==> src/rtl/sh4a_regfile_client.sv <==
// Register-file client: operand fetch over two read ports with bypass, interlock and output skid buffer,
// plus an in-order writeback queue drained onto the single write port. Optional counters: SH4A_RFC_STATS_EN.
module sh4a_regfile_client #(
  parameter int unsigned WB_DEPTH   = 4,
  parameter logic [5:0]  CONST0_IDX = 6'd62,
  parameter logic [5:0]  CONST1_IDX = 6'd63
) (
  input  logic        clk,
  input  logic        reset,
  input  logic        op_valid,
  output logic        op_ready,
  input  logic [5:0]  op_idx_a,
  input  logic [5:0]  op_idx_b,
  input  logic [3:0]  op_tag,
  output logic        out_valid,
  input  logic        out_ready,
  output logic [31:0] out_a,
  output logic [31:0] out_b,
  output logic [3:0]  out_tag,
  input  logic        wb_valid,
  output logic        wb_ready,
  input  logic [5:0]  wb_idx,
  input  logic [31:0] wb_data,
  output logic [5:0]  rf_idx_read0,
  output logic [5:0]  rf_idx_read1,
  input  logic [31:0] rf_read0,
  input  logic [31:0] rf_read1,
  output logic [5:0]  rf_idx_write,
  output logic [31:0] rf_reg_write,
  output logic        rf_write_enable
`ifdef SH4A_RFC_STATS_EN
  ,
  output logic [31:0] stat_hazard_stalls,
  output logic [31:0] stat_bypasses,
  output logic [31:0] stat_wb_full_cycles
`endif
);

  localparam int unsigned PW = $clog2(WB_DEPTH);

  function automatic logic is_const(input logic [5:0] idx);
    return (idx == CONST0_IDX) || (idx == CONST1_IDX);
  endfunction

  // Returns {override, value}: constants and same-cycle write data replace the register-file output.
  function automatic logic [32:0] pick_src(input logic [5:0] idx, input logic we,
                                           input logic [5:0] widx, input logic [31:0] wdata);
    if (idx == CONST0_IDX)        return {1'b1, 32'd0};
    else if (idx == CONST1_IDX)   return {1'b1, 32'd1};
    else if (we && idx == widx)   return {1'b1, wdata};
    else                          return {1'b0, 32'd0};
  endfunction

  // Writeback queue
  logic [5:0]    q_idx  [WB_DEPTH];
  logic [31:0]   q_data [WB_DEPTH];
  logic [PW-1:0] q_head, q_tail;
  logic [PW:0]   q_count;
  logic          q_full, wb_push, wb_pop;

  assign q_full          = (q_count == (PW+1)'(WB_DEPTH));
  assign wb_ready        = !q_full;
  assign wb_push         = wb_valid && !q_full && !is_const(wb_idx);
  assign rf_write_enable = (q_count != '0) && !reset;
  assign wb_pop          = rf_write_enable;
  assign rf_idx_write    = q_idx[q_head];
  assign rf_reg_write    = q_data[q_head];

  always_ff @(posedge clk) begin
    if (wb_push) begin
      q_idx[q_tail]  <= wb_idx;
      q_data[q_tail] <= wb_data;
    end
  end

  always_ff @(posedge clk) begin
    if (reset) begin
      q_head  <= '0;
      q_tail  <= '0;
      q_count <= '0;
    end else begin
      if (wb_push) q_tail <= q_tail + PW'(1);
      if (wb_pop)  q_head <= q_head + PW'(1);
      case ({wb_push, wb_pop})
        2'b10:   q_count <= q_count + (PW+1)'(1);
        2'b01:   q_count <= q_count - (PW+1)'(1);
        default: ;
      endcase
    end
  end

  // Hazard: any queued entry other than the head, which is written (and bypassed) this cycle.
  logic haz_a, haz_b;
  always_comb begin
    haz_a = 1'b0;
    haz_b = 1'b0;
    for (int unsigned i = 1; i < WB_DEPTH; i++) begin
      if (i < 32'(q_count)) begin
        if (q_idx[q_head + PW'(i)] == op_idx_a) haz_a = 1'b1;
        if (q_idx[q_head + PW'(i)] == op_idx_b) haz_b = 1'b1;
      end
    end
    if (is_const(op_idx_a)) haz_a = 1'b0;
    if (is_const(op_idx_b)) haz_b = 1'b0;
  end

  // Read issue and in-flight stage
  logic        inf_valid, inf_ovr_a, inf_ovr_b;
  logic [31:0] inf_val_a, inf_val_b;
  logic [3:0]  inf_tag;
  logic        skid_valid;
  logic [31:0] skid_a, skid_b;
  logic [3:0]  skid_tag;
  logic        accept, out_free;
  logic [32:0] src_a, src_b;
  logic [31:0] res_a, res_b;

  assign rf_idx_read0 = op_idx_a;
  assign rf_idx_read1 = op_idx_b;
  assign src_a        = pick_src(op_idx_a, rf_write_enable, rf_idx_write, rf_reg_write);
  assign src_b        = pick_src(op_idx_b, rf_write_enable, rf_idx_write, rf_reg_write);
  assign out_free     = !out_valid || out_ready;
  assign op_ready     = !skid_valid && !(inf_valid && !out_free) && !haz_a && !haz_b;
  assign accept       = op_valid && op_ready;
  assign res_a        = inf_ovr_a ? inf_val_a : rf_read0;
  assign res_b        = inf_ovr_b ? inf_val_b : rf_read1;

  always_ff @(posedge clk) begin
    if (reset) begin
      inf_valid  <= 1'b0;
      inf_ovr_a  <= 1'b0;
      inf_ovr_b  <= 1'b0;
      inf_val_a  <= '0;
      inf_val_b  <= '0;
      inf_tag    <= '0;
      skid_valid <= 1'b0;
      skid_a     <= '0;
      skid_b     <= '0;
      skid_tag   <= '0;
      out_valid  <= 1'b0;
      out_a      <= '0;
      out_b      <= '0;
      out_tag    <= '0;
    end else begin
      inf_valid <= accept;
      if (accept) begin
        inf_ovr_a <= src_a[32];
        inf_val_a <= src_a[31:0];
        inf_ovr_b <= src_b[32];
        inf_val_b <= src_b[31:0];
        inf_tag   <= op_tag;
      end
      // Skid entry is older than the in-flight result, so it always goes to the output first.
      if (out_free) begin
        if (skid_valid) begin
          out_valid  <= 1'b1;
          out_a      <= skid_a;
          out_b      <= skid_b;
          out_tag    <= skid_tag;
          skid_valid <= inf_valid;
          if (inf_valid) begin
            skid_a   <= res_a;
            skid_b   <= res_b;
            skid_tag <= inf_tag;
          end
        end else if (inf_valid) begin
          out_valid <= 1'b1;
          out_a     <= res_a;
          out_b     <= res_b;
          out_tag   <= inf_tag;
        end else begin
          out_valid <= 1'b0;
        end
      end else if (inf_valid) begin
        skid_valid <= 1'b1;
        skid_a     <= res_a;
        skid_b     <= res_b;
        skid_tag   <= inf_tag;
      end
    end
  end

`ifdef SH4A_RFC_STATS_EN
  function automatic logic [31:0] sat_add(input logic [31:0] c, input logic [1:0] inc);
    logic [32:0] s;
    s = {1'b0, c} + 33'(inc);
    return s[32] ? '1 : s[31:0];
  endfunction

  logic byp_a, byp_b;
  assign byp_a = accept && rf_write_enable && !is_const(op_idx_a) && (op_idx_a == rf_idx_write);
  assign byp_b = accept && rf_write_enable && !is_const(op_idx_b) && (op_idx_b == rf_idx_write);

  always_ff @(posedge clk) begin
    if (reset) begin
      stat_hazard_stalls  <= '0;
      stat_bypasses       <= '0;
      stat_wb_full_cycles <= '0;
    end else begin
      stat_hazard_stalls  <= sat_add(stat_hazard_stalls, {1'b0, op_valid && !op_ready && (haz_a || haz_b)});
      stat_bypasses       <= sat_add(stat_bypasses, {1'b0, byp_a} + {1'b0, byp_b});
      stat_wb_full_cycles <= sat_add(stat_wb_full_cycles, {1'b0, q_full});
    end
  end
`endif

endmodule

==> config.mk <==
export PLATFORM = asap7
export DESIGN_NAME = sh4a_regfile_client
export DESIGN_NICKNAME = d
export VERILOG_FILES = /design/src/rtl/sh4a_regfile_client.sv
export SDC_FILE = /design/constraint.sdc
export NUM_CORES = 1
export LEC_CHECK = 0
export BUFFER_PORTS_ARGS = -buffer_cell BUFx2_ASAP7_75t_R
export CORE_ASPECT_RATIO = 2
export CORE_UTILIZATION = 25
export CORNER = TC
export CTS_CLUSTER_DIAMETER = 10
export CTS_CLUSTER_SIZE = 12
export DETAILED_ROUTE_END_ITERATION = 12
export PLACE_DENSITY = 0.4
export SYNTH_ARGS = -nofsm -noshare
export SYNTH_HDL_FRONTEND = slang
export SYNTH_SLANG_ARGS = --single-unit
export TNS_END_PERCENT = 5
==> constraint.sdc <==
# times in ps, capacitances in fF
create_clock -name clk -period 490 [get_ports clk]
set_input_delay 98 -clock clk [delete_from_list [all_inputs] [get_ports clk]]
set_output_delay 98 -clock clk [all_outputs]
set_load 1 [all_outputs]
==> flow_metrics.env, run 1 <==
export IMPL_dp_cells=2597
export IMPL_max_slew_margin_rel_pct=8.09
export IMPL_critical_path_max_stage_delay_ps=60
export IMPL_antenna_left=0
export IMPL_crit_family="compound AO/OA/AOI/OAI gates"
export IMPL_synthArstFlopShare_pct=0
export IMPL_dieArea_sq_um=1220
export IMPL_vias=19000
export IMPL_violations="setup timing"
export IMPL_final_common_cell="DFFHQNx1"
export IMPL_synth_compound_area_share_pct=27.5
export IMPL_synth_fp_nets=2264
export IMPL_synth_xor_area_share_pct=2.44
export IMPL_finalInstanceArea_sq_um=313
export IMPL_num_antenna_cells=0
export IMPL_ctsHtreeMaxLevel=2
export IMPL_dp_hpwl_microns=5730
export IMPL_worstMarginPinSlew_ps=294
export IMPL_worstHoldPathType="in -> reg"
export IMPL_hp_start="wb_data[15]"
export IMPL_crit_path_end_kind="primary output"
export IMPL_cts_tree="done"
export IMPL_yosysTopAreaCellShare_pct=40.0
export IMPL_io_pins=245
export IMPL_die_width_microns=25.2
export IMPL_seq_area_frac_synth_pct=40.0
export IMPL_maxCapViolCount=0
export IMPL_areaGrowthSynthToFinish_pct=16.1
export IMPL_avgSynthCellArea_sq_um=0.126
export IMPL_r2r_start="q_head[1]$_SDFFE_PP0P_"
export IMPL_crit_arrival_ps=430
export IMPL_core_area_sq_um=1070
export IMPL_drtIter0Drc=304
export IMPL_regToRegEndpoint="inf_val_b[16]$_SDFFE_PP0P_"
export IMPL_cts_sinks=370
export IMPL_postPlaceCellArea_sq_um=291
export IMPL_hold_end="q_data[3][15]$_DFFE_PP_"
export IMPL_syn_inst=2141
export IMPL_post_place_ws_ps=29.3
export IMPL_timing_final_crit_share_pct=108
export IMPL_crit_chain="BUFx6f, BUFx12f, NAND2x2, OA211x2, OR3x1, AO22x1, OR4x1, AO21x1, OA211x2, BUFx6f"
export IMPL_crit_buf_inv=3
export IMPL_synth_area_leaders="DFFHQNx1 40%, AO21x1 12%, NOR2x1 10%, OA211x2 9.1%, NAND2x1 6.2%"
export IMPL_synthSimpleGateAreaFrac_pct=21.5
export IMPL_post_route_util_pct=29.3
export IMPL_vdd_drop_max_mv=3.76
export IMPL_fmax_ghz=1.90
export IMPL_finalSetupViolations=1
export IMPL_cts_root_buf="BUFx16f"
export IMPL_finClkSkew_ps=9.74
export IMPL_status="finished, violations left"
export IMPL_drv_slew=0
export IMPL_worst_setup_path_type="reg -> out"
export IMPL_reg2reg_depth=14
export IMPL_grt_max_degree=129
export IMPL_worst_slack_ps=-37.5
export IMPL_synthAdderAreaFrac_pct=0.0486
export IMPL_startpoint_type="flip-flop"
export IMPL_num_rows=171
export IMPL_grt_total_usage_pct=7.47
export IMPL_drc=0
export IMPL_routabilityCongestion=0.533
export IMPL_nNetsFinal=2434
export IMPL_layout_common_cells="365 x DFFHQNx1, 359 x AO21x1, 323 x NOR2x1, 241 x BUFx2, 211 x OA211x2"
export IMPL_grt_pass1_wl_microns=11200
export IMPL_netlist_cell_type_count=35
export IMPL_numCtsBuffers=37
export IMPL_rsz0062_at_grt="true"
export IMPL_grt_pass1_vias=17600
export IMPL_holdPathStages=2
export IMPL_cts_max_path_buffers=3
export IMPL_grt_overflow=0
export IMPL_power_density_nw_per_um2=10400
export IMPL_stdcell_count=2670
export IMPL_fp_dieH_microns=48.5
export IMPL_first_pass_iters=4
export IMPL_post_synth_top_area_cell="DFFHQNx1"
export IMPL_insertion_delay_ps=84
export IMPL_post_drt_wl_per_cell_microns=2.92
export IMPL_rrSetupSlack_ps=15
export IMPL_mappedNetlistArea_sq_um=270
export IMPL_critical_path_required_ps=392
export IMPL_io_buffers=244
export IMPL_cp_max_fo=5
export IMPL_finalHoldViolCount=0
export IMPL_drive_above_1_share_pct=30.8
export IMPL_yosys_most_used_dff="DFFHQNx1"
export IMPL_crit_slowest_cell="DFFHQNx2"
export IMPL_totalWireLength_microns=7800
export IMPL_yosys_warnings=1
export IMPL_period_needed_ps=528
export IMPL_p_leak_nw=277
export IMPL_synth_comb_area_leader="compound AO/OA/AOI/OAI gates"
export IMPL_viasPerCell=7.11
export IMPL_clk_pin_slew_ps=13
export IMPL_initial_core_util_pct=25.2
export IMPL_synth_seq_cells=370
## report_power, final
part	switching [mW]	leakage [nW]	internal [mW]
sequential	0.138	83.5	1.17
clock	0.374	28.8	0.808
combinational	0.357	164	0.423
## metal layers
| metal | track usage (%) | up-vias | wire, microns |
|---|---|---|---|
| M1 | - | 7518 | - |
| M2 | 16.0 | 10600 | 3020 |
| M3 | 16.5 | 751 | 4060 |
| M4 | 1.80 | 133 | 498 |
| M5 | 1.73 | 0 | 225 |
| M6 | 0 | 0 | 0 |
| M7 | 0 | - | 0 |
## flip-flops by register name (all words and copies together) (netlist names), 24 cells and up, named ones only
| register | count |
|---|---|
| q_data | 128 |
| q_idx | 24 |
| inf_val_b | 32 |
| skid_b | 32 |
| skid_a | 32 |
| out_b | 32 |
| inf_val_a | 32 |
| out_a | 32 |
## worst register-to-register path, stage by stage, from the launching register on
cell and delay [ps]:
DFFHQNx2 60, BUFx6f 25, BUFx12f 20, NAND2x2 12
OA211x2 44, OR3x1 30, AO22x1 32, OR4x1 38
AO21x1 24, OA211x2 42, BUFx3 20, BUFx3 18
NAND2x2 18, BUFx3 45, AO21x1 31
## worst max-delay path by stage
| stage | from | end | slack (ps) | cells past startpoint |
|---|---|---|---|---|
| floorplan | q_head[0]$_SDFFE_PP0P_ | op_ready | 56 | 9 |
| global route | q_head[1]$_SDFFE_PP0P_ | op_ready | -52 | 10 |
| CTS | q_head[1]$_SDFFE_PP0P_ | op_ready | -46 | 10 |
| global placement | q_head[1]$_SDFFE_PP0P_ | op_ready | 28 | 9 |
| detailed placement | q_head[1]$_SDFFE_PP0P_ | op_ready | 29 | 9 |
| finish | q_head[1]$_SDFFE_PP0P_ | op_ready | -38 | 10 |
## cell usage after synthesis (2+ instances only)
library cell,number
AO21x1,373
DFFHQNx1,370
NOR2x1,324
OA211x2,211
NAND2x1,192
BUFx2,186
INVx1,174
AND3x1,74
AOI211x1,70
XNOR2x2,34
OR2x2,18
OR3x1,15
OAI21x1,14
AND2x2,13
OA21x2,13
BUFx3,12
AND4x1,9
XOR2x2,6
AND5x1,5
AOI21x1,5
AO22x1,4
BUFx6f,3
AOI22x1,2
NAND2x2,2
OR5x1,2
## layout make-up
class / count / area, sq um
fill: 4840 / 756
tap: 342 / 9.97
multi-input combinational: 1393 / 140
inverter: 175 / 7.68
clock buffer: 54 / 17.8
clock inverter: 2 / 0.467
sequential: 370 / 108
timing repair buffer: 334 / 29.7
## repair_timing
action / in CTS / in global routing
setup endpoints to repair: 24 / 23
setup buffers: 8 / 2
hold buffers: 0 / 0
resized for setup: 45 / 9
pin swaps: 30 / 11
gates cloned: 4 / 1
## stage by stage
step	hold slack, ps	power (mW)	setup TNS, ps
after global routing	34.4	3.37	-122
final	41.8	3.27	-37.5
after global placement	58.1	2.09	0
after CTS	28.5	3.29	-161
after floorplan	56.4	1.91	0
after detailed placement	58.1	2.09	0
## cells by family after synthesis
kind of cell	after synthesis
AOI/OAI and AO/OA	695
xor gates and xnor gates	41
adders and majority gates	1
buffers and inverters	378
DFF	370
and+or+nand+nor	656
Note: power is estimated with default switching activity, not from simulation.
==> inputs of run 2 (changes only) <==
--- a/config.mk
+++ b/config.mk
@@ -9,6 +9,7 @@
 export CORE_ASPECT_RATIO = 2
 export CORE_UTILIZATION = 25
 export CORNER = TC
+export CTS_BUF_LIST = BUFx4_ASAP7_75t_R BUFx8_ASAP7_75t_R
 export CTS_CLUSTER_DIAMETER = 10
 export CTS_CLUSTER_SIZE = 12
 export DETAILED_ROUTE_END_ITERATION = 12
==> run 2 against run 1 <==
The flow still finishes with violations (setup timing). Sequential share of layout area rose by 1.1 points. Die area did not move. Power fell by 17%. Wire length fell by 0.14%. Clock skew fell by 3.5 ps. First-iteration DRC count rose by 0.33%. Critical path depth did not move. Fmax fell by 1.2%. Clock-buffer cell count fell by 2. Via count fell by 0.46%. Combinational power barely moved. Utilization fell by 0.90 points. Largest cell class unchanged.
==> flow_metrics.env, run 2 (synthesis gave the netlist of run 1 again) <==
export IMPL_drv_slew=0
export IMPL_numCtsBuffers=37
export IMPL_swShare_pct=29.8
export IMPL_worstHoldPathType="in -> reg"
export IMPL_timing_final_crit_share_pct=109
export IMPL_num_antenna_cells=0
export IMPL_hold_buffers=0
export IMPL_period_needed_ps=534
export IMPL_r2r_start="q_head[1]$_SDFFE_PP0P_"
export IMPL_grt_total_usage_pct=7.45
export IMPL_post_drt_wl_per_cell_microns=2.92
export IMPL_stdcell_count=2670
export IMPL_critical_path_max_stage_delay_ps=62
export IMPL_fp_dieH_microns=48.5
export IMPL_worst_setup_path_type="reg -> out"
export IMPL_rsz0062_at_grt="true"
export IMPL_antenna_left=0
export IMPL_startpoint_type="flip-flop"
export IMPL_p_leak_nw=259
export IMPL_hp_start="wb_data[12]"
export IMPL_die_width_microns=25.2
export IMPL_grt_pass1_vias=17500
export IMPL_p_clk_share_pct=23.3
export IMPL_critical_path_required_ps=392
export IMPL_dp_hpwl_microns=5730
export IMPL_cts_tree="done"
export IMPL_crit_buf_inv=3
export IMPL_num_rows=171
export IMPL_routabilityCongestion=0.533
export IMPL_cp_max_fo=5
export IMPL_vias=18900
export IMPL_core_area_sq_um=1070
export IMPL_ctsHtreeMaxLevel=2
export IMPL_drtIter0Drc=305
export IMPL_top_register="q_data"
export IMPL_worstMarginPinSlew_ps=277
export IMPL_initial_core_util_pct=25.2
export IMPL_areaGrowthSynthToFinish_pct=12.5
export IMPL_crit_slowest_cell="DFFHQNx2"
export IMPL_dieArea_sq_um=1220
export IMPL_grt_pass1_wl_microns=11200
export IMPL_crit_family="compound AO/OA/AOI/OAI gates"
export IMPL_drc=0
export IMPL_io_buffers=244
export IMPL_maxCapViolCount=0
export IMPL_worst_slack_ps=-44.0
export IMPL_fmax_ghz=1.87
export IMPL_violations="setup timing"
export IMPL_status="finished, violations left"
export IMPL_pwr_share_comb_pct=28.8
export IMPL_grt_max_degree=129
export IMPL_cts_root_buf="BUFx8"
export IMPL_nNetsFinal=2434
export IMPL_viasPerCell=7.07
export IMPL_power_density_nw_per_um2=8930
export IMPL_finalHoldViolCount=0
export IMPL_totalWireLength_microns=7790
export IMPL_clk_pin_slew_ps=17
export IMPL_dp_cells=2597
export IMPL_insertion_delay_ps=88
export IMPL_switchingPower_mw=0.808
export IMPL_crit_path_end_kind="primary output"
export IMPL_final_common_cell="DFFHQNx1"
export IMPL_cts_max_path_buffers=3
export IMPL_largest_register_ff_count=128
export IMPL_cts_sinks=370
export IMPL_finalSetupViolations=8
export IMPL_startpoint="q_head[1]$_SDFFE_PP0P_"
export IMPL_first_pass_iters=4
export IMPL_io_pins=245
export IMPL_max_slew_margin_rel_pct=13.3
export IMPL_vdd_drop_max_mv=2.27
export IMPL_intPower_mw=1.90
export IMPL_crit_chain="BUFx6f, BUFx12f, NAND2x2, OA211x2, OR3x1, AO32x1, OR5x1, AO21x1, OA211x2, BUFx6f"
export IMPL_whs_ps=36.6
export IMPL_drive_above_1_share_pct=30.8
export IMPL_crit_arrival_ps=436
export IMPL_finClkSkew_ps=6.29
export IMPL_layout_common_cells="365 x DFFHQNx1, 358 x AO21x1, 323 x NOR2x1, 227 x BUFx2, 211 x OA211x2"
export IMPL_p_seq_share_pct=47.9
export IMPL_grt_overflow=0
run 2: cell types whose count changed in the layout (fill, tap and decap cells not counted):
| cell | previous run | this run |
|---|---|---|
| BUFx2 | 241 | 227 |
| INVx2 | 2 | 4 |
| BUFx4 | 0 | 13 |
| INVx8 | 1 | 0 |
| BUFx24 | 37 | 3 |
| BUFx3 | 67 | 68 |
| BUFx10 | 6 | 4 |
| BUFx16f | 6 | 1 |
| AO21x1 | 359 | 358 |
| AO21x2 | 14 | 15 |
| BUFx8 | 0 | 39 |
| INVx3 | 0 | 1 |
run 2: timing repair:
action | CTS | global route
cloned | 4 | 1
endpoints found under the hold margin | 0 | 0
setup endpoints to repair | 27 | 23
gates resized for setup | 46 | 10
setup buffers | 8 | 2
pin swaps | 31 | 12
run 2: path summary, 6_finish.rpt:
check | slack (ps) | to | depth (start not counted)
worst min register to register | 58 | out_b[12]$_SDFFE_PP0P_ | 1
worst max-delay path | -44 | op_ready | 10
worst min-delay path | 37 | q_data[1][12]$_DFFE_PP_ | 2
worst max register to register | 15 | inf_val_b[21]$_SDFFE_PP0P_ | 14
run 2: stage by stage:
step	setup slack (ps)	power [mW]	util, %	setup TNS (ps)	instance area, sq um
6_report	-44.0	2.71	28.4	-68.2	304
5_1_grt	-59.4	2.81	28.4	-244	304
4_1_cts	-49.1	2.74	28.2	-225	302
3_5_place_dp	29.3	2.09	27.2	0	291
3_3_place_gp	27.9	2.09	27.2	0	291
2_1_floorplan	56.0	1.91	-	0	270
run 2: layout make-up:
type	count	area [sq um]
fill	4865	766
multi-input combinational	1393	140
sequential	370	108
timing repair buffer	334	29.8
tap	342	9.97
clock buffer	52	8.15
inverter	175	7.68
clock inverter	4	0.510
run 2: power by group through the flow:
stage | registers [mW] | clock network [mW] | logic [mW]
after CTS | 1.30 | 0.654 | 0.786
final | 1.30 | 0.633 | 0.781
after global placement | 1.33 | 0 | 0.762
after global routing | 1.31 | 0.679 | 0.827
after detailed placement | 1.33 | 0 | 0.765
after floorplan | 1.31 | 0 | 0.595
run 2: worst register-to-register path, stage by stage (launching register included):
cell	delay (ps)
DFFHQNx2	62
BUFx6f	25
BUFx12f	21
NAND2x2	12
OA211x2	40
OR3x1	32
AO32x1	31
OR5x1	38
AO21x1	25
OA211x2	42
BUFx3	20
BUFx3	18
NAND2x2	18
BUFx3	45
AO21x1	32
run 2: routing by layer:
layer	up-vias	track usage, %	wire [microns]	share of wire (%)
M5	0	1.70	220	2.8
M7	-	0	0	0
M4	125	1.81	514	6.6
M3	770	16.4	4040	52
M1	7518	-	-	-
M6	0	0	0	0
M2	10500	16.0	3020	39
==> inputs of run 3 (changes only) <==
--- a/config.mk
+++ b/config.mk
@@ -6,7 +6,7 @@
 export NUM_CORES = 1
 export LEC_CHECK = 0
 export BUFFER_PORTS_ARGS = -buffer_cell BUFx2_ASAP7_75t_R
-export CORE_ASPECT_RATIO = 2
+export CORE_ASPECT_RATIO = 1.25
 export CORE_UTILIZATION = 25
 export CORNER = TC
 export CTS_BUF_LIST = BUFx4_ASAP7_75t_R BUFx8_ASAP7_75t_R
==> run 3 against run 2 <==
The flow finishes with violations (slew limit, setup timing). Sequential power hardly changed. Clock-buffer cell count is 1 lower. Critical path depth stayed put. Sequential share of layout area is 0.36 points higher.
==> flow_metrics.env, run 3 (synthesis gave the netlist of run 1 again) <==
export IMPL_status="finished, violations left"
export IMPL_violations="slew limit, setup timing"
export IMPL_grt_pass1_vias=17200
export IMPL_nNetsFinal=2418
export IMPL_final_common_cell="DFFHQNx1"
export IMPL_antenna_left=0
export IMPL_grt_pass1_wl_microns=10900
export IMPL_grt_max_degree=129
export IMPL_post_drt_wl_per_cell_microns=2.87
export IMPL_finalSetupViolations=8
export IMPL_drc=0
export IMPL_power_density_nw_per_um2=8950
export IMPL_clk_pin_slew_ps=17
export IMPL_drv_slew=10
export IMPL_viasPerCell=7.23
export IMPL_crit_buf_inv=3
export IMPL_routabilityCongestion=0.550
export IMPL_crit_family="compound AO/OA/AOI/OAI gates"
export IMPL_worstHoldPathType="in -> reg"
export IMPL_num_rows=135
export IMPL_largest_register_ff_count=128
export IMPL_areaGrowthSynthToFinish_pct=11.4
export IMPL_vdd_drop_max_mv=2.26
export IMPL_critical_path_required_ps=392
export IMPL_cp_max_fo=8
export IMPL_cts_max_path_buffers=3
export IMPL_regToRegEndpoint="inf_tag[0]$_SDFFE_PP0P_"
export IMPL_io_buffers=244
export IMPL_maxCapViolCount=0
export IMPL_critical_path_max_stage_delay_ps=68
export IMPL_layout_common_cells="365 x DFFHQNx1, 363 x AO21x1, 323 x NOR2x1, 242 x BUFx2, 211 x OA211x2"
export IMPL_crit_chain="BUFx6f, BUFx12f, NAND2x2, OA211x2, NOR2x2, XNOR2x2, OR5x1, OA21x2, OA211x2, BUFx6f"
export IMPL_worstMarginPinSlew_ps=322
export IMPL_cts_tree="done"
export IMPL_num_antenna_cells=0
export IMPL_totalWireLength_microns=7610
export IMPL_finalHoldViolCount=0
export IMPL_startpoint_type="flip-flop"
export IMPL_p_leak_nw=253
export IMPL_first_pass_iters=4
export IMPL_drtIter0Drc=361
export IMPL_crit_slowest_cell="DFFHQNx2"
export IMPL_finClkSkew_ps=6.26
export IMPL_insertion_delay_ps=86
export IMPL_whs_ps=36.4
export IMPL_hold_buffers=0
export IMPL_hp_start="wb_data[17]"
export IMPL_reg2reg_depth=13
export IMPL_fp_dieH_microns=38.7
export IMPL_worst_setup_path_type="reg -> out"
export IMPL_post_place_ws_ps=20.8
export IMPL_finalPower_mw=2.69
export IMPL_holdPathStages=2
export IMPL_cts_sinks=370
export IMPL_top_register="q_data"
export IMPL_stdcell_count=2649
export IMPL_die_width_microns=31.4
export IMPL_grt_overflow=0
export IMPL_numCtsBuffers=38
export IMPL_initial_core_util_pct=25.3
export IMPL_crit_path_end_kind="primary output"
export IMPL_multi_input_area_sq_um=139
export IMPL_period_needed_ps=536
export IMPL_ctsHtreeMaxLevel=2
export IMPL_io_pins=245
export IMPL_hold_end="q_data[0][17]$_DFFE_PP_"
export IMPL_r2r_start="q_head[1]$_SDFFE_PP0P_"
export IMPL_drive_above_1_share_pct=30.0
export IMPL_timing_final_crit_share_pct=109
export IMPL_dieArea_sq_um=1220
export IMPL_grt_total_usage_pct=7.32
export IMPL_dp_cells=2572
export IMPL_worst_slack_ps=-46.2
export IMPL_dp_hpwl_microns=5320
export IMPL_vias=19100
export IMPL_core_area_sq_um=1070
export IMPL_crit_arrival_ps=438
export IMPL_max_slew_margin_rel_pct=-0.695
export IMPL_fillers=4895
export IMPL_fmax_ghz=1.86
export IMPL_seqCellArea_sq_um=108
export IMPL_post_route_util_pct=28.1
export IMPL_rsz0062_at_grt="true"
export IMPL_rrSetupSlack_ps=25
export IMPL_cts_root_buf="BUFx8"
-- run 3: cell count changes in the layout (fill, tap and decap cells not counted), moves of 3 or more --
cell     delta
BUFx3      -27
AO21x1      +5
NAND2x2     -3
AO21x2      -5
BUFx2      +15
NAND2x1     +3
BUFx6f      -4
-- run 3: cell type report --
class	count	area share (%)
tap	338	3.28
clock buffer	51	2.68
sequential	370	35.9
multi-input combinational	1393	46.3
clock inverter	5	0.223
inverter	175	2.57
timing repair buffer	317	9.00
-- run 3: per-stage QoR --
stage	setup TNS (ps)	instance area, sq um
finish	-99.2	301
global route	-383	301
CTS	-555	300
detailed placement	0	288
global placement	0	288
floorplan	0	270
-- run 3: worst max-delay path by stage --
stage                                      start       end  slack (ps)  depth (start not counted)
after CTS                 q_head[1]$_SDFFE_PP0P_  op_ready         -54                         11
final                     q_head[1]$_SDFFE_PP0P_  op_ready         -46                         10
after detailed placement  q_head[1]$_SDFFE_PP0P_  op_ready          21                          9
after global placement    q_head[1]$_SDFFE_PP0P_  op_ready          21                          9
after floorplan           q_head[0]$_SDFFE_PP0P_  op_ready          56                          9
after global routing      q_head[1]$_SDFFE_PP0P_  op_ready         -65                         12
-- run 3: power by group --
group / internal (mW) / leakage, nW / total [mW] / switching, mW
combinational: 0.406 / 158 / 0.760 / 0.353
clock: 0.319 / 11.3 / 0.635 / 0.316
sequential: 1.16 / 83.5 / 1.30 / 0.135
total: 1.89 / 253 / 2.69 / 0.805
-- run 3: worst reg2reg max path, stage by stage (launching register included) --
cell and delay [ps]:
DFFHQNx2 68, BUFx6f 26, BUFx12f 20, NAND2x2 10, OA211x2 42, NOR2x2 14, XNOR2x2 36, OR5x1 51
OA21x2 26, OA211x2 40, BUFx3 22, NAND2x2 14, BUFx3 38, OA211x2 46
-- run 3: per-layer routing --
| metal | GRT usage (%) | wire length, microns | up-vias |
|---|---|---|---|
| M3 | 14.5 | 3590 | 882 |
| M1 | - | - | 7485 |
| M4 | 2.04 | 494 | 175 |
| M5 | 1.54 | 215 | 0 |
| M7 | 0 | 0 | - |
| M6 | 0 | 0 | 0 |
| M2 | 17.5 | 3310 | 10600 |
-- run 3: timing repair --
item / in CTS / in global routing
endpoints found under the setup margin: 33 / 32
endpoints found under the hold margin: 0 / 0
pin swaps: 40 / 9
resized for setup: 24 / 9
cloned: 3 / 0
setup buffers: 13 / 4
